File: src/rtl/ps2_host_tx.sv
// PS/2 host-to-device transmitter: inhibit, request-to-send, 8 data bits + odd parity + stop
// shifted out on device clock falls, then ACK check. Pin drives are open-collector enables.
module ps2_host_tx #(
  parameter int INHIBIT_CYCLES = 5000,
  parameter int TIMEOUT_CYCLES = 750000
) (
  input  logic       clk,
  input  logic       rst,
  input  logic       ps2k_clk_in,
  input  logic       ps2k_data_in,
  input  logic [7:0] tx_byte,
  input  logic       tx_start,
  output logic       ps2k_clk_oe,
  output logic       ps2k_data_oe,
  output logic       tx_busy,
  output logic       tx_done,
  output logic       tx_err
);

  localparam int IW = (INHIBIT_CYCLES > 2) ? $clog2(INHIBIT_CYCLES) : 1;
  localparam int TW = (TIMEOUT_CYCLES > 2) ? $clog2(TIMEOUT_CYCLES) : 1;

  typedef enum logic [2:0] {
    S_IDLE, S_INHIBIT, S_RTS, S_SEND, S_STOP, S_ACK, S_WAIT_IDLE
  } state_t;

  state_t        state;
  logic [2:0]    clk_sync;
  logic [1:0]    data_sync;   // data is only ever read from the second stage
  logic [8:0]    shift;
  logic [3:0]    bitcnt;
  logic [IW-1:0] inh_cnt;
  logic [TW-1:0] to_cnt;

  logic clk_r1, clk_r2, data_r1, fall, running, timeout;

  assign clk_r1  = clk_sync[1];
  assign clk_r2  = clk_sync[2];
  assign data_r1 = data_sync[1];
  assign fall    = ~clk_r1 & clk_r2;
  assign running = (state == S_SEND) || (state == S_STOP) ||
                   (state == S_ACK)  || (state == S_WAIT_IDLE);
  assign timeout = running && (to_cnt == TW'(TIMEOUT_CYCLES - 1));

  always_ff @(posedge clk or posedge rst) begin
    if (rst) begin
      state        <= S_IDLE;
      clk_sync     <= 3'b111;
      data_sync    <= 2'b11;
      shift        <= '0;
      bitcnt       <= '0;
      inh_cnt      <= '0;
      to_cnt       <= '0;
      ps2k_clk_oe  <= 1'b0;
      ps2k_data_oe <= 1'b0;
      tx_busy      <= 1'b0;
      tx_done      <= 1'b0;
      tx_err       <= 1'b0;
    end else begin
      clk_sync  <= {clk_sync[1:0], ps2k_clk_in};
      data_sync <= {data_sync[0], ps2k_data_in};
      tx_done   <= 1'b0;
      tx_err    <= 1'b0;
      if (running) to_cnt <= to_cnt + 1'b1;

      if (timeout) begin
        ps2k_clk_oe  <= 1'b0;
        ps2k_data_oe <= 1'b0;
        tx_err       <= 1'b1;
        tx_busy      <= 1'b0;
        state        <= S_IDLE;
      end else begin
        case (state)
          S_IDLE: begin
            if (tx_start) begin
              shift       <= {~^tx_byte, tx_byte};
              bitcnt      <= '0;
              inh_cnt     <= '0;
              to_cnt      <= '0;
              ps2k_clk_oe <= 1'b1;
              tx_busy     <= 1'b1;
              state       <= S_INHIBIT;
            end
          end
          S_INHIBIT: begin
            // clk_oe rose on the accept edge, so the last inhibit cycle is the RTS cycle
            if (inh_cnt == IW'(INHIBIT_CYCLES - 2)) begin
              ps2k_data_oe <= 1'b1;
              state        <= S_RTS;
            end else begin
              inh_cnt <= inh_cnt + 1'b1;
            end
          end
          S_RTS: begin
            ps2k_clk_oe <= 1'b0;
            to_cnt      <= '0;
            bitcnt      <= '0;
            state       <= S_SEND;
          end
          S_SEND: begin
            if (fall) begin
              ps2k_data_oe <= ~shift[bitcnt];
              bitcnt       <= bitcnt + 1'b1;
              if (bitcnt == 4'd8) state <= S_STOP;
            end
          end
          S_STOP: begin
            if (fall) begin
              ps2k_data_oe <= 1'b0;
              state        <= S_ACK;
            end
          end
          S_ACK: begin
            if (fall) begin
              if (!data_r1) begin
                state <= S_WAIT_IDLE;
              end else begin
                ps2k_clk_oe  <= 1'b0;
                ps2k_data_oe <= 1'b0;
                tx_err       <= 1'b1;
                tx_busy      <= 1'b0;
                state        <= S_IDLE;
              end
            end
          end
          S_WAIT_IDLE: begin
            if (clk_r1 && data_r1) begin
              tx_done <= 1'b1;
              tx_busy <= 1'b0;
              state   <= S_IDLE;
            end
          end
          default: state <= S_IDLE;
        endcase
      end
    end
  end

endmodule
File: config.mk
export PLATFORM = asap7
export DESIGN_NAME = ps2_host_tx
export DESIGN_NICKNAME = d
export VERILOG_FILES = /design/src/rtl/ps2_host_tx.sv
export SDC_FILE = /design/constraint.sdc
export NUM_CORES = 1
export LEC_CHECK = 0
export BUFFER_PORTS_ARGS = -buffer_cell BUFx4_ASAP7_75t_R
export CORE_MARGIN = 1
export CORE_UTILIZATION = 63
export CORNER = BC
export CTS_BUF_LIST = BUFx4_ASAP7_75t_R BUFx8_ASAP7_75t_R
export CTS_CLUSTER_SIZE = 28
export DETAILED_ROUTE_END_ITERATION = 10
export PLACE_DENSITY = 0.92
export SLEW_MARGIN = 20
export SYNTH_ARGS = -nofsm -noshare
export SYNTH_HDL_FRONTEND = slang
export SYNTH_SLANG_ARGS = --single-unit
File: constraint.sdc
# times in ps, capacitances in fF
create_clock -name clk -period 350 [get_ports clk]
set_input_delay 17.5 -clock clk [delete_from_list [all_inputs] [get_ports clk]]
set_output_delay 17.5 -clock clk [all_outputs]
set_load 10 [all_outputs]
File: asap7_excerpts/config.mk
# Excerpt of asap7/config.mk
# The design's config.mk overrides what is set with ?=.
export DONT_USE_CELLS          = *x1p*_ASAP7* *xp*_ASAP7*
export DONT_USE_CELLS          += SDF* ICG*
export IO_PLACER_H             ?= M4
export IO_PLACER_V             ?= M5
export MIN_ROUTING_LAYER       ?= M2
export MIN_CLK_ROUTING_LAYER   ?= M4
export MAX_ROUTING_LAYER       ?= M7
File: asap7_excerpts/tech.lef
# Excerpt of asap7/lef/asap7_tech_1x_201209.lef
LAYER M1
  TYPE ROUTING ;
  DIRECTION VERTICAL ;
  PITCH 0.036 ;
  WIDTH 0.018 ;
END M1
LAYER M2
  TYPE ROUTING ;
  DIRECTION HORIZONTAL ;
  WIDTH 0.018 ;
  PITCH 0.045 0.036 ;
END M2
LAYER M3
  TYPE ROUTING ;
  DIRECTION VERTICAL ;
  PITCH 0.036 ;
  WIDTH 0.018 ;
END M3
LAYER M4
  TYPE ROUTING ;
  DIRECTION HORIZONTAL ;
  PITCH 0.048 ;
  WIDTH 0.024 ;
END M4
LAYER M5
  TYPE ROUTING ;
  DIRECTION VERTICAL ;
  PITCH 0.048 ;
  WIDTH 0.024 ;
END M5
LAYER M6
  TYPE ROUTING ;
  DIRECTION HORIZONTAL ;
  PITCH 0.064 ;
  WIDTH 0.032 ;
END M6
LAYER M7
  TYPE ROUTING ;
  DIRECTION VERTICAL ;
  PITCH 0.064 ;
  WIDTH 0.032 ;
  TYPE ROUTING ;
  DIRECTION VERTICAL ;
END M7
# Excerpt of asap7/lef/asap7sc7p5t_28_R_1x_220121a.lef
SITE asap7sc7p5t
  CLASS CORE ;
  SIZE 0.054 BY 0.270 ;
END asap7sc7p5t
File: asap7_excerpts/setRC.tcl
# Excerpt of asap7/setRC.tcl
# Resistance in kohm and capacitance in fF, per um of wire. Final timing uses extracted values instead.
set_layer_rc -layer M2 -resistance 4.62311E-02 -capacitance 1.84542E-01
set_layer_rc -layer M3 -resistance 3.63251E-02 -capacitance 1.53955E-01
set_layer_rc -layer M4 -resistance 2.03083E-02 -capacitance 1.89434E-01
set_layer_rc -layer M5 -resistance 1.93005E-02 -capacitance 1.71593E-01
set_layer_rc -layer M6 -resistance 1.18619E-02 -capacitance 1.76146E-01
set_layer_rc -layer M7 -resistance 1.25311E-02 -capacitance 1.47030E-01
set_wire_rc -signal -resistance 3.23151E-02 -capacitance 1.73323E-01
set_wire_rc -clock -resistance 5.13971E-02 -capacitance 1.44549E-01
File: asap7_excerpts/cells.lib
/* Parts of the Liberty data used for synthesis and timing (excerpt, values as in the source).
   Cells: for some kinds of gate, the type with the most total area after synthesis (run 1). Some
   cells of the worst setup path after layout (run 1) are included. Some of that path's arcs have
   their delay table, with only the index points near the path's slews and loads. The other tables
   are samples, cut to their first index points. Units and nominal conditions, the same in each
   file, are given once. Everything else is left out. */
/* asap7/lib/NLDM/asap7sc7p5t_AO_RVT_FF_nldm_211120.lib.gz */
library (asap7sc7p5t_AO_RVT_FF_nldm_211120) {
  delay_model : table_lookup;
  capacitive_load_unit (1,ff);
  leakage_power_unit : "1pW";
  time_unit : "1ps";
  voltage_unit : "1V";
  nom_temperature : 0;
  nom_voltage : 0.77;
  operating_conditions (PVT_0P77V_0C) {
    process : 1;
    temperature : 0;
    voltage : 0.77;
  }
  power_lut_template (power_template_7x7_x1) {
    variable_1 : input_transition_time;
    variable_2 : total_output_net_capacitance;
  }
  cell (AO21x1_ASAP7_75t_R) {
    area : 0.08748;
    leakage_power () {
      value : 82.0151;
    }
    pin (Y) {
      direction : output;
      function : "(A1 * A2) + (B)";
      internal_power () {
        related_pin : "B";
        when : "(!A1 * !A2)";
        rise_power (power_template_7x7_x1) {
          index_1 ("5, 10, 20");
          index_2 ("0.72, 1.44, 2.88");
          values ( \
            "0.124563, 0.130423, 0.135505", \
            "0.118582, 0.123404, 0.128664", \
            "0.11508, 0.119451, 0.125006" \
          );
        }
      }
    }
    pin (A1) {
      direction : input;
      capacitance : 0.620008;
      rise_capacitance : 0.620008;
      fall_capacitance : 0.611597;
    }
    pin (A2) {
      direction : input;
      capacitance : 0.634173;
      rise_capacitance : 0.634173;
      fall_capacitance : 0.634001;
    }
    pin (B) {
      direction : input;
      capacitance : 0.634463;
      rise_capacitance : 0.626818;
      fall_capacitance : 0.634463;
    }
  }
}
/* asap7/lib/NLDM/asap7sc7p5t_OA_RVT_FF_nldm_211120.lib.gz */
library (asap7sc7p5t_OA_RVT_FF_nldm_211120) {
  cell (OAI21x1_ASAP7_75t_R) {
    area : 0.11664;
    leakage_power () {
      value : 91.5746;
    }
    pin (Y) {
      direction : output;
      function : "(!A1 * !A2) + (!B)";
    }
    pin (A1) {
      direction : input;
      capacitance : 1.23921;
      rise_capacitance : 1.23921;
      fall_capacitance : 1.22492;
    }
    pin (A2) {
      direction : input;
      capacitance : 1.07892;
      rise_capacitance : 1.07761;
      fall_capacitance : 1.07892;
    }
    pin (B) {
      direction : input;
      capacitance : 1.37889;
      rise_capacitance : 1.37827;
      fall_capacitance : 1.37889;
    }
  }
}
/* asap7/lib/NLDM/asap7sc7p5t_SIMPLE_RVT_FF_nldm_211120.lib.gz */
library (asap7sc7p5t_SIMPLE_RVT_FF_nldm_250407) {
  lu_table_template (delay_template_7x7) {
    variable_1 : input_net_transition;
    variable_2 : total_output_net_capacitance;
  }
  cell (AND2x4_ASAP7_75t_R) {
    area : 0.1458;
    pin (Y) {
      direction : output;
      function : "(A * B)";
      timing () {
        related_pin : "B";
        timing_sense : positive_unate;
        timing_type : combinational;
        cell_rise (delay_template_7x7) {
          index_1 ("10, 20");
          index_2 ("2.88, 5.76");
          values ( \
            "15.5063, 17.9984", \
            "18.0845, 20.5913" \
          );
        }
      }
    }
    pin (A) {
      direction : input;
      capacitance : 1.12829;
      rise_capacitance : 1.12829;
      fall_capacitance : 1.10568;
    }
    pin (B) {
      direction : input;
      capacitance : 1.0873;
      rise_capacitance : 1.08537;
      fall_capacitance : 1.0873;
    }
  }
  cell (NAND2x1_ASAP7_75t_R) {
    area : 0.08748;
    cell_leakage_power : 73.0228;
    leakage_power () {
      value : 73.0228;
    }
    pin (Y) {
      direction : output;
      function : "(!A) + (!B)";
    }
    pin (A) {
      direction : input;
      capacitance : 1.07898;
      rise_capacitance : 1.07898;
      fall_capacitance : 1.04531;
    }
    pin (B) {
      direction : input;
      capacitance : 1.08055;
      rise_capacitance : 1.07894;
      fall_capacitance : 1.08055;
    }
  }
  cell (OR3x1_ASAP7_75t_R) {
    area : 0.08748;
    cell_leakage_power : 72.8067;
    leakage_power () {
      value : 72.8067;
    }
    pin (Y) {
      direction : output;
      function : "(A) + (B) + (C)";
    }
    pin (A) {
      direction : input;
      capacitance : 0.653695;
      rise_capacitance : 0.653695;
      fall_capacitance : 0.652467;
    }
    pin (B) {
      direction : input;
      capacitance : 0.613187;
      rise_capacitance : 0.60146;
      fall_capacitance : 0.613187;
    }
    pin (C) {
      direction : input;
      capacitance : 0.646268;
      rise_capacitance : 0.633163;
      fall_capacitance : 0.646268;
    }
  }
  cell (OR4x2_ASAP7_75t_R) {
    area : 0.11664;
    pin (Y) {
      direction : output;
      function : "(A) + (B) + (C) + (D)";
      timing () {
        related_pin : "D";
        timing_sense : positive_unate;
        timing_type : combinational;
        cell_fall (delay_template_7x7) {
          index_1 ("20, 40, 80");
          index_2 ("2.88, 5.76");
          values ( \
            "37.1541, 42.398", \
            "39.7872, 45.0362", \
            "43.728, 49.1391" \
          );
        }
      }
    }
    pin (A) {
      direction : input;
      capacitance : 0.656953;
      rise_capacitance : 0.656953;
      fall_capacitance : 0.655805;
    }
    pin (B) {
      direction : input;
      capacitance : 0.61397;
      rise_capacitance : 0.602273;
      fall_capacitance : 0.61397;
    }
    pin (C) {
      direction : input;
      capacitance : 0.611683;
      rise_capacitance : 0.599487;
      fall_capacitance : 0.611683;
    }
    pin (D) {
      direction : input;
      capacitance : 0.629715;
      rise_capacitance : 0.616013;
      fall_capacitance : 0.629715;
    }
  }
  cell (OR5x1_ASAP7_75t_R) {
    area : 0.11664;
    pin (Y) {
      direction : output;
      function : "(A) + (B) + (C) + (D) + (E)";
      timing () {
        related_pin : "B";
        timing_sense : positive_unate;
        timing_type : combinational;
        cell_fall (delay_template_7x7) {
          index_1 ("20, 40");
          index_2 ("2.88, 5.76");
          values ( \
            "38.9584, 47.469", \
            "43.0967, 51.6327" \
          );
        }
      }
    }
    pin (A) {
      direction : input;
      capacitance : 0.56734;
      rise_capacitance : 0.56734;
      fall_capacitance : 0.565436;
    }
    pin (B) {
      direction : input;
      capacitance : 0.522478;
      rise_capacitance : 0.511084;
      fall_capacitance : 0.522478;
    }
    pin (C) {
      direction : input;
      capacitance : 0.520474;
      rise_capacitance : 0.508527;
      fall_capacitance : 0.520474;
    }
    pin (D) {
      direction : input;
      capacitance : 0.52088;
      rise_capacitance : 0.508005;
      fall_capacitance : 0.52088;
    }
    pin (E) {
      direction : input;
      capacitance : 0.561649;
      rise_capacitance : 0.547954;
      fall_capacitance : 0.561649;
    }
  }
  cell (XNOR2x1_ASAP7_75t_R) {
    area : 0.17496;
    pin (Y) {
      direction : output;
      function : "(A * B) + (!A * !B)";
      timing () {
        related_pin : "B";
        timing_sense : non_unate;
        timing_type : combinational;
        cell_rise (delay_template_7x7) {
          index_1 ("5, 10, 20, 40");
          index_2 ("0.72, 1.44");
          values ( \
            "7.48955, 9.42992", \
            "8.69749, 10.626", \
            "10.4827, 12.7339", \
            "13.1471, 15.8437" \
          );
        }
      }
    }
    pin (A) {
      direction : input;
      capacitance : 1.68122;
      rise_capacitance : 1.63658;
      fall_capacitance : 1.68122;
    }
    pin (B) {
      direction : input;
      capacitance : 1.69924;
      rise_capacitance : 1.68495;
      fall_capacitance : 1.69924;
    }
  }
}
/* asap7/lib/NLDM/asap7sc7p5t_SEQ_RVT_FF_nldm_220123.lib */
library (asap7sc7p5t_SEQ_RVT_FF_nldm_220123) {
  lu_table_template (delay_template_7x7) {
    variable_1 : input_net_transition;
    variable_2 : total_output_net_capacitance;
  }
  power_lut_template (passive_power_template_7x1) {
    variable_1 : input_transition_time;
  }
  cell (DFFASRHQNx1_ASAP7_75t_R) {
    area : 0.37908;
    leakage_power () {
      value : 190.671;
    }
    pin (QN) {
      direction : output;
      function : "IQN";
      timing () {
        related_pin : "CLK";
        timing_sense : non_unate;
        timing_type : rising_edge;
        cell_fall (delay_template_7x7) {
          index_1 ("5, 10, 20");
          index_2 ("1.44, 2.88, 5.76, 11.52");
          values ( \
            "40.4407, 46.7566, 56.3899, 71.9257", \
            "41.9779, 48.2945, 57.9249, 73.4601", \
            "44.7739, 51.0991, 60.73, 76.2625" \
          );
        }
      }
    }
    pin (CLK) {
      direction : input;
      capacitance : 0.503152;
      rise_capacitance : 0.503152;
      fall_capacitance : 0.502958;
      internal_power () {
        when : "(!D * !RESETN * !SETN * !QN)";
        rise_power (passive_power_template_7x1) {
          index_1 ("5, 10, 20");
          values ( \
            "0.3345, 0.32966, 0.324972" \
          );
        }
      }
    }
    pin (D) {
      direction : input;
      capacitance : 0.623429;
      rise_capacitance : 0.623429;
      fall_capacitance : 0.620511;
    }
    pin (RESETN) {
      direction : input;
      capacitance : 0.802909;
      rise_capacitance : 0.802909;
      fall_capacitance : 0.800303;
    }
    pin (SETN) {
      direction : input;
      capacitance : 1.16446;
      rise_capacitance : 1.16211;
      fall_capacitance : 1.16446;
    }
    ff (IQN,IQNN) {
      clear : "!SETN";
      clocked_on : "CLK";
      next_state : "!D";
      preset : "!RESETN";
    }
  }
}
### Use of the excerpt's cells after synthesis (run 1)

Instances and area:

| cell | number | area (um^2) |
|---|---|---|
| DFFASRHQNx1 | 59 | 22.366 |
| AO21x1 | 29 | 2.537 |
| OAI21x1 | 21 | 2.449 |
| NAND2x1 | 26 | 2.274 |
| OR3x1 | 26 | 2.274 |
| XNOR2x1 | 1 | 0.175 |
| AND2x4 | 1 | 0.146 |
| OR4x2 | 1 | 0.117 |
| OR5x1 | 1 | 0.117 |
| types not in the excerpt (21) | 188 | 16.782 |
| total | 353 | 49.237 |

### Cell delays on the worst setup path of the routed design (run 1)

Extracted parasitics: loads include the wires, and delays are computed at the effective capacitance, not at the whole load.

| start of the path | value |
|---|---|
| path kind | reg-to-reg |
| launch clock arrival | 45.0 ps |

Arc by arc:

| cell | arc | edge in and out | input wire delay (ps) | input slew (ps) | fanout | load (fF) | cell delay (ps) |
|---|---|---|---|---|---|---|---|
| DFFASRHQNx1 | CLK -> QN | rise -> fall | 0.0 | 14.5 | 3 | 3.13 | 50.2 |
| OR4x1 | C -> Y | fall -> fall | 0.3 | 28.7 | 4 | 4.04 | 39.6 |
| OR4x2 | D -> Y | fall -> fall | 0.4 | 27.8 | 6 | 4.94 | 41.7 |
| OR5x1 | B -> Y | fall -> fall | 0.5 | 22.5 | 5 | 3.84 | 42.2 |
| OR3x1 | C -> Y | fall -> fall | 0.2 | 28.3 | 4 | 3.38 | 31.5 |
| OR4x1 | D -> Y | fall -> fall | 0.2 | 22.7 | 1 | 1.80 | 32.1 |
| XNOR2x1 | B -> Y | fall -> rise | 0.1 | 16.3 | 1 | 1.15 | 11.1 |
| AND2x4 | B -> Y | rise -> rise | 0.1 | 16.5 | 1 | 0.74 | 15.3 |

| at the end point | value |
|---|---|
| data arrival time | 310.6 ps |
| data required time | 382.6 ps |
| setup slack | 72.0 ps |

==> impl_results.md, run 1 <==
* Outcome: finished clean
* Clock root buffer: BUFx4
* Crit end category: flop
* Period utilization at 79.4%
* Largest net degree at the start of global routing at 30
* Syn Std Cell Area at 49.2 µm²
* Fin nets at 459
* Cells after Synth at 353
* Placeable Area at 76.0 µm²
* Die W at 10.8 µm
* M4 GRT Util at 2.64%
* Largest family of logic cells by synthesized area: simple AND/OR/NAND/NOR gates
* Clock buffer count from CTS at 9
* Synthesis Warnings at 1
* Max-cap viol count at 0
* Cell mode on critical path: OR4x1
* CTS tree: done
* Synth top area share at 45.4%
* Post-synthesis simple-gate area fraction at 25.8%
* Max Freq at 3600 MHz
* Layout Skew at 3.15 ps
* Total Routing Usage GR at 9.07%
* Drt first pass iters at 4
* Starting density of the core at 64.7%
* Rows at 32
* CP required at 383 ps
* First-pass GRT wire length at 1420 µm
* M3 GRT Util at 19.6%
* TritonCTS Sinks at 59
* Synth Register Bits at 59
* Max FO, Critical Path at 6
* Final instance area at 57.4 µm²
* CP delay by family, top: simple AND/OR/NAND/NOR gates
* Peak supply drop at 0.00604 V
* Drt wl/cell at 1.65 µm
* Top cells by area, synth: DFFASRHQNx1 45%, AO21x1 5.2%, OAI21x1 5.0%
* Critical Path AT at 311 ps
* RSZ-0062 raised after global routing: no
* Synth area leader: DFFASRHQNx1
* Final Hold Fails at 0
* Routability cong. at 0.553
* Setup CP Type: reg -> reg
* Final Util at 75.5%
* Critical-path top delay cell: DFFASRHQNx1
* M2 usage at 19.4%
* Power, Total at 1020 µW
* Routed Antenna Nets at 0
* Clk Latency, worst-skew pair at 46 ps
* Synth Area per Inst at 0.139 µm²
* Final setup vio count at 0
* Synth unique cells at 30
* Bufs and invs on worst path at 0
* H-tree depth at 3
* Area growth, synth to finish at 16.7%
* # diodes at 0
* Die area at 118 µm²
* Vias per cell at 6.80
* Critical path startpoint category: flop
* Global route overflow at 0
* Via count at 3496
* Max Root-Sink Buffers at 2
* Max-slew violation count at 0
* Share of layout cells above drive strength 1 at 26.0%
* Crit path time final at 278 ps
* Port buffer count at 17
* Leakage at 0.0273 µW
* DRC at 0
* Die height at 10.8 µm
* Dpl hpwl at 606 µm
* Compound-Gate Fraction of Synth Area at 18.7%
* Initial drt markers at 94
* Vias in the first global route at 3255
* Critical Path, Cell by Cell: OR4x1 > OR4x2 > OR5x1 > OR3x1 > OR4x1 > XNOR2x1 > AND2x4
* Register area share after synthesis at 45.4%
* Pwr dens at 17800 mW/mm²
* I/O pins at 18
* Total Neg Setup Slack at 0 ps
* Aggregate routed wire length at 848 µm
* Crit path largest cell delay at 50 ps
* CTS clock-pin slew for the worst setup and hold paths at 15 ps
* Worst relative slew slack at 66.6%
* Worst-margin pin slew at 107 ps
* Top Usage Layer GRT: M3
* Adder-cell share of the synthesized area at 0%
* Post-synthesis xor/xnor area fraction at 4.26%
* Dpl cell area at 54.9 µm²
* Min-delay worst type: in -> reg
logic make-up after synthesis:
group	count (synthesis)
buffers and inverters	55
XOR/XNOR	13
other	1
AND/OR/NAND/NOR	138
AO/OA/AOI/OAI	87
flip-flops	59
tightest hold or removal path: cells and delay by family:
family,cells,cell delay [ps]
buffers and inverters,2,28
AOI/OAI and AO/OA,1,16
synthesized netlist by cell type:
| master | n |
|---|---|
| DFFASRHQNx1 | 59 |
| INVx1 | 41 |
| AO21x1 | 29 |
| NAND2x1 | 26 |
| OR3x1 | 26 |
| AND3x1 | 24 |
| OAI21x1 | 21 |
| OA21x2 | 18 |
| BUFx2 | 14 |
| OR2x2 | 14 |
| AND4x1 | 12 |
| AND2x2 | 10 |
| NOR2x1 | 10 |
| OR4x1 | 9 |
| OA211x2 | 8 |
| XNOR2x2 | 7 |
| XOR2x2 | 5 |
| AOI21x1 | 4 |
| AND5x1 | 2 |
| AO221x1 | 2 |
| AO32x1 | 2 |
| NOR3x1 | 2 |
| AND2x4 | 1 |
| AOI211x1 | 1 |
| AOI22x1 | 1 |
| OAI22x1 | 1 |
| OR4x2 | 1 |
| OR5x1 | 1 |
| TIEHIx1 | 1 |
| XNOR2x1 | 1 |
cell usage in the layout, fill, tap and decap left out, types with 15 or more instances in the layout:
master / Yosys / routed
BUFx4: 0 / 28
OR3x1: 26 / 26
NAND2x1: 26 / 26
INVx1: 41 / 41
OA21x2: 18 / 18
OAI21x1: 21 / 21
TIEHIx1: 1 / 59
AND3x1: 24 / 24
AO21x1: 29 / 29
BUFx2: 14 / 15
DFFASRHQNx1: 59 / 59
final cells by class:
class / instances / area, µm²
fillers: 354 / 18.6
flip-flops and latches: 59 / 22.4
multi-input cells: 238 / 24.0
tie cells: 59 / 2.58
inverters: 41 / 1.79
repair buffers: 38 / 3.35
clock inverters: 3 / 0.175
clock buffers: 12 / 1.30
well taps: 64 / 1.87
where the power goes:
part           internal (µW)  switching [µW]  leakage, µW  total (µW)
clock                   89.9            89.1      0.00109         179
combinational            228             287       0.0199         515
sequential               265            60.5      0.00635         325
per-stage QoR:
step | std cells | setup WS [ps] | hold WS (ps)
after CTS | 514 | 73.3 | 3.02
after detailed placement | 484 | 75.5 | 23.8
final | 514 | 72.0 | 3.00
after global routing | 514 | 66.5 | 1.25
after floorplan | 411 | 83.5 | 7.53
after global placement | 484 | 78.2 | 23.8
routing by layer:
layer / routed length (µm) / up-vias
M1: - / 1341
M2: 285 / 1910
M4: 81 / 22
M3: 458 / 223
M7: 0 / -
M5: 22 / 0
M6: 0 / 0
registers in the layout (all words and copies together), names as in the netlist, 2 cells and up:
name	count
state	3
inh_cnt	13
bitcnt	4
clk_sync	3
data_sync	2
shift	9
to_cnt	20
path summary, 6_finish.rpt:
kind	depth (start not counted)	slack, ps	startpoint	endpoint
worst max-delay path	7	72	to_cnt[2]	to_cnt[19]
worst min-delay path	3	3	tx_byte[3]	shift[3]
worst max register to register	7	72	to_cnt[2]	to_cnt[19]
worst min register to register	1	31	clk_sync[0]	clk_sync[1]
max in group asynchronous	4	264	rst	clk_sync[0]
min in group asynchronous	3	9	rst	to_cnt[19]
what timing repair did:
| item | 4_1_cts | 5_1_grt |
|---|---|---|
| hold buffers | 15 | 0 |
| setup buffers | 0 | 0 |
| gates resized for setup | 0 | 0 |
| endpoints found under the hold margin | 20 | 0 |
Power figures use the tool's default switching activity.
==> inputs of run 2 (changes only) <==
- clock period: 350 -> 260 ps (I/O delays scaled with it)
==> run 2 against run 1 <==
Net effect:
- clock power grew 34%
- register-to-register slack lost 62 ps
- core utilization grew 3.1 points
- non-clock buffer count grew 28
- sequential share of layout area shrank 1.5 points
- critical endpoint is now to_cnt[18]
- largest cell class unchanged
==> impl_results.md, run 2 (same netlist as run 1, synthesis figures left out) <==
* H-tree depth at 3 (unchanged)
* Global route overflow at 0 (unchanged)
* Dpl hpwl at 661 µm (+9.1%)
* Rows at 32 (unchanged)
* DRC at 0 (unchanged)
* Fin nets at 487 (+6.1%)
* Max FO, Critical Path at 4 (-2)
* Clk Latency, worst-skew pair at 46 ps (about the same)
* Die height at 10.8 µm (unchanged)
* Layout Skew at 2.90 ps (-0.253 ps)
* Period utilization at 96.1% (+17 points)
* Critical Path AT at 281 ps (-29 ps)
* Routability cong. at 0.588 (+6.2%)
* Crit end category: flop
* Storage cell area at 22.4 µm² (unchanged)
* Final setup vio count at 0 (unchanged)
* Clock power frac at 16.7% (-0.9 points)
* Fill count at 329 (-7.1%)
* Sw Share at 42.3% (-0.55 points)
* Max-cap viol count at 0 (unchanged)
* Routed Antenna Nets at 0 (unchanged)
* Port buffer count at 17 (unchanged)
* Area growth, synth to finish at 21.4%
* Combinational group share of total power at 54.4% (+3.9 points)
* Setup CP Type: reg -> reg
* CTS tree: done
* Peak supply drop at 0.00734 V (+21%)
* Min-delay worst type: in -> reg
* Max Root-Sink Buffers at 2 (unchanged)
* RSZ-0062 raised after global routing: no
* Die W at 10.8 µm (unchanged)
* Total Neg Setup Slack at 0 ps (unchanged)
* Aggregate routed wire length at 957 µm (+13%)
* Starting density of the core at 64.7% (unchanged)
* Largest net degree at the start of global routing at 28 (-6.7%)
* Die area at 118 µm² (unchanged)
* # diodes at 0 (unchanged)
* CP required at 292 ps (-91 ps)
* RR Startpoint: to_cnt[1]
* Most frequent cells in the layout: 59 x DFFASRHQNx1, 59 x TIEHIx1, 41 x INVx1
* Crit path time final at 250 ps (-28.2 ps)
* Final Util at 78.6% (+3.1 points)
* CTS clock-pin slew for the worst setup and hold paths at 14 ps (about the same)
* Crit path launch: to_cnt[1]
* P_int at 831 µW (+43%)
* P_sw at 609 µW (+39%)
* TritonCTS Sinks at 59 (unchanged)
* First-pass GRT wire length at 1560 µm (+9.8%)
* Vias per cell at 7.09 (+4.3%)
* Total setup buffers inserted after CTS at 0 (unchanged)
* Placeable Area at 76.0 µm² (unchanged)
* Final Hold Fails at 0 (unchanged)
* Max Freq at 4000 MHz (+11%)
* Pwr dens at 24100 mW/mm² (+36%)
* I/O pins at 18 (unchanged)
* Clock buffer count from CTS at 9 (unchanged)
* Max-slew violation count at 0 (unchanged)
* Critical path startpoint category: flop
* Largest Register: to_cnt
* Drt first pass iters at 4 (unchanged)
* R2R Setup Slk at 10 ps (-62 ps)
* Clock root buffer: BUFx4
* Worst relative slew slack at 58.7% (-7.9 points)
* Vias in the first global route at 3455 (+6.1%)
* Sequential power share at 28.9% (-3.0 points)
* Total Routing Usage GR at 10.0% (+0.93 points)
* Largest register FFs at 20 (unchanged)
* Share of layout cells above drive strength 1 at 30.3% (+4.3 points)
* Via count at 3844 (+10%)
* Drt wl/cell at 1.77 µm (+7.0%)
* Top Registers: to_cnt (20), inh_cnt (13), shift (9)
* Initial drt markers at 100 (+6.4%)
* Worst hold path startpoint: ps2k_data_in
* Outcome: finished clean
* Area of the multi-input gates at 24.0 µm² (unchanged)
* Worst-margin pin slew at 132 ps (+25.3 ps)
* Leakage at 0.0298 µW (+9.1%)
-- run 2: cell types whose count changed in the layout (fill, tap and decap cells not counted), sizes merged --
cell	before	now
BUF	50	78
-- run 2: layout make-up --
class | count | share of cell area, %
Sequential cell | 59 | 37.4
Inverter | 41 | 3.00
Clock inverter | 3 | 0.293
Tap cell | 64 | 3.12
Clock buffer | 12 | 2.17
Timing Repair Buffer | 66 | 9.53
Tie cell | 59 | 4.32
Multi-Input combinational cell | 238 | 40.2
-- run 2: path summary, 6_finish.rpt --
path	end	cells after the start
worst max-delay path	to_cnt[18]	7
worst min register to register	clk_sync[1]	1
min in group asynchronous	tx_err	3
worst max register to register	to_cnt[18]	7
max in group asynchronous	shift[5]	4
worst min-delay path	data_sync[0]	4
-- run 2: timing repair --
action | CTS | global route
setup endpoints to repair | 0 | 0
endpoints found under the hold margin | 11 | 2
hold buffers | 25 | 1
resized for setup | 0 | 0
-- run 2: per-layer routing --
metal	track usage [%]	wire length, µm
M2	21.4	294
M5	3.23	28
M6	0	0
M7	0	0
M3	21.7	526
M4	2.31	108
-- run 2: per-stage QoR --
stage / hold slack (ps) / power [µW] / std cells / area (µm²) / setup slack, ps
floorplan: 3.03 / 1060 / 411 / 51.8 / -0.306
global placement: 19.3 / 1160 / 501 / 56.4 / 19.1
detailed placement: 19.3 / 1170 / 501 / 56.4 / 14.1
CTS: 0.0996 / 1430 / 541 / 59.7 / 11.7
global route: 4.58 / 1480 / 542 / 59.8 / 6.18
finish: 7.08 / 1440 / 542 / 59.8 / 10.2
-- run 2: critical path, stage by stage (launching register included) --
cell,delay [ps]
DFFASRHQNx1,48
OR4x1,39
OR4x2,35
OR5x1,33
OR3x1,26
OR3x1,25
NAND2x1,9
AND3x1,19
-- run 2: power by group through the flow --
| stage | Sequential, µW | Combinational [µW] | Clock, µW |
|---|---|---|---|
| finish | 416 | 783 | 240 |
| global route | 420 | 809 | 252 |
| CTS | 415 | 771 | 241 |
| detailed placement | 422 | 753 | 0 |
| global placement | 420 | 742 | 0 |
| floorplan | 410 | 647 | 0 |
==> inputs of run 3 (changes only) <==
- ABC_AREA: not set -> 1
- PLACE_DENSITY: 0.92 -> 0.91
==> run 3 against run 2 <==
Net effect:
- sequential power up 3%
- combinational power up 9.7%
- hold slack worse by 2.3 ps
- highest routed layer unchanged
- critical path type unchanged
- design area up 13%
- critical endpoint is now state[0]
==> impl_results.md, run 3 <==
* Port buffer count at 17 (unchanged)
* Vias in the first global route at 3717 (+7.6%)
* Register area share after synthesis at 38.3% (-7.1 points)
* Most numerous cell in the Yosys netlist: NOR2x1
* Dpl cells at 575 (+15%)
* Synth Register Bits at 59 (unchanged)
* TritonCTS Sinks at 59 (unchanged)
* Most common cell after layout, fill and taps aside: NOR2x1
* Layout Skew at 3.49 ps (+0.593 ps)
* Starting density of the core at 64.7% (about the same)
* Cells after Synth at 432 (+22%)
* Outcome: finished clean
* Area growth, synth to finish at 16.0%
* First-pass GRT wire length at 1690 µm (+8.3%)
* Period utilization at 91.3% (-4.8 points)
* I/O pins at 18 (unchanged)
* CTS tree: done
* Clock buffer count from CTS at 9 (unchanged)
* CTS clock-pin slew for the worst setup and hold paths at 16 ps (+2 ps)
* Die W at 11.6 µm (+7.3%)
* Largest net degree at the start of global routing at 23 (-18%)
* Aggregate routed wire length at 994 µm (+3.9%)
* Max Freq at 4210 MHz (+5.2%)
* Most frequent cells in the layout: 60 x NOR2x1, 59 x DFFASRHQNx1, 59 x TIEHIx1
* Clk Latency, worst-skew pair at 47 ps (about the same)
* Critical path startpoint category: flop
* Worst-margin pin slew at 142 ps (+9.87 ps)
* Area of the multi-input gates at 32.3 µm² (+34%)
* Placeable Area at 90.3 µm² (+19%)
* RSZ-0062 raised after global routing: no
* Largest register FFs at 20 (unchanged)
* Post-synth top cells: 60 x NOR2x1, 59 x DFFASRHQNx1, 55 x INVx1, 48 x NAND2x1, 34 x AO21x1
* Max Root-Sink Buffers at 2 (unchanged)
* Crit end category: flop
* Die area at 135 µm² (+15%)
* Drt wl/cell at 1.62 µm (-8.2%)
* Worst relative slew slack at 55.6% (-3.1 points)
* Clock root buffer: BUFx4
* Max-slew violation count at 0 (unchanged)
* Synth unique cells at 33 (+10%)
* Main synth FF type: DFFASRHQNx1
* Dpl hpwl at 731 µm (+11%)
* Synth top area share at 38.3% (-7.1 points)
* Peak supply drop at 0.00867 V (+18%)
* Share of layout cells above drive strength 1 at 24.9% (-5.5 points)
* Routed Antenna Nets at 0 (unchanged)
* Fin nets at 551 (+13%)
* Pwr dens at 23000 mW/mm² (-4.4%)
* Max FO, Critical Path at 7 (+3)
* Top Registers: to_cnt (20), inh_cnt (13), shift (9)
* Die height at 11.6 µm (+7.3%)
* Total Routing Usage GR at 9.53% (-0.46 points)
* Max-cap viol count at 0 (unchanged)
* Routability cong. at 0.553 (-5.9%)
* DRC at 0 (unchanged)
* Rows at 35 (+9.4%)
* Syn Std Cell Area at 58.4 µm² (+19%)
* Vias per cell at 6.47 (-8.8%)
* Synth Area per Inst at 0.135 µm² (-3.0%)
* Top cells by area, synth: DFFASRHQNx1 38%, NOR2x1 9.0%, NAND2x1 7.2%
* Via count at 3966 (+3.2%)
* Crit path time final at 237 ps (-12.4 ps)
* Setup CP Type: reg -> reg
* Initial drt markers at 37 (-63%)
* Leakage at 0.0341 µW (+14%)
* CP required at 292 ps (about the same)
* Largest Register: to_cnt
* Global route overflow at 0 (unchanged)
* Synthesis Warnings at 1 (unchanged)
* Final setup vio count at 0 (unchanged)
* # diodes at 0 (unchanged)
* Async S/R FF share, synth at 100% (unchanged)
* Min-delay worst type: in -> async
* Drt first pass iters at 4 (unchanged)
* Fill count at 394 (+20%)
* Final instance count without filler cells at 613 (+13%)
* Storage cell area at 22.4 µm² (unchanged)
* Critical Path AT at 269 ps (-12 ps)
* Total Neg Setup Slack at 0 ps (unchanged)
* H-tree depth at 3 (unchanged)
* Final Hold Fails at 0 (unchanged)
* Synth area leader: DFFASRHQNx1
## run 3: path summary, 6_finish.rpt
kind                               from           end  slack [ps]  depth (start not counted)
hold / removal                      rst     to_cnt[2]           5                          2
setup reg to reg               state[1]      state[0]          23                          9
hold reg to reg            data_sync[0]  data_sync[1]          30                          1
setup / recovery               state[1]      state[0]          23                          9
max in group asynchronous           rst    inh_cnt[3]         179                          3
min in group clk            ps2k_clk_in   clk_sync[0]           7                          4
## run 3: repair_timing
action,in CTS,in global routing
setup buffers,0,0
resized for setup,0,0
hold buffers,22,0
endpoints found under the hold margin,10,0
## run 3: final cells by class
type	instances	area share (%)
repair buffers	45	5.70
clock buffers	12	2.13
flip-flops and latches	59	33.0
tie cells	59	3.81
well taps	70	3.01
clock inverters	4	0.409
multi-input cells	301	47.6
inverters	63	4.35
## run 3: per-layer routing
layer	GRT usage [%]	share of wire (%)	wire, µm	vias up
M3	19.4	50	500	254
M6	0	0	0	0
M7	0	0	0	-
M2	22.7	38	375	2160
M4	2.48	11	105	17
M1	-	-	-	1535
M5	1.99	1.3	13	0
## run 3: where the power goes
group	switching [µW]	internal, µW	total (µW)
Combinational	539	320	859
Sequential	77.2	352	430
Clock	132	140	272
Total	748	813	1560
## run 3: per-stage QoR
| step | hold WS [ps] | utilization [%] | instance area [µm²] | setup WS [ps] | power [µW] |
|---|---|---|---|---|---|
| 2_1_floorplan | 3.03 | - | 61.0 | 45.1 | 1200 |
| 3_3_place_gp | 19.3 | 71.3 | 64.4 | 34.3 | 1270 |
| 3_5_place_dp | 19.3 | 71.3 | 64.4 | 29.1 | 1280 |
| 4_1_cts | 5.28 | 75.0 | 67.8 | 24.5 | 1560 |
| 5_1_grt | 4.80 | 75.0 | 67.8 | 14.1 | 1610 |
| 6_report | 4.79 | 75.0 | 67.8 | 22.6 | 1560 |
## run 3: cells by family (layout without fill, tap and decap cells)
logic type             after synthesis  in the layout  share of synthesized area (%)
AND/OR/NAND/NOR                    197            197                           34.4
flip-flops                          59             59                           38.3
AO/OA/AOI/OAI                       87             87                           16.1
other                                1             59                         0.0749
XOR/XNOR                            17             17                           4.67
buffers and inverters               71            124                           6.44
## run 3: worst max-delay path: stages (launching register included)
cell	delay (ps)
DFFASRHQNx1	69
INVx3	21
NAND2x1	20
NOR2x1	16
NOR2x1	13
NAND2x1	15
OAI21x1	21
NAND2x2	20
OAI21x1	12
NAND2x2	11
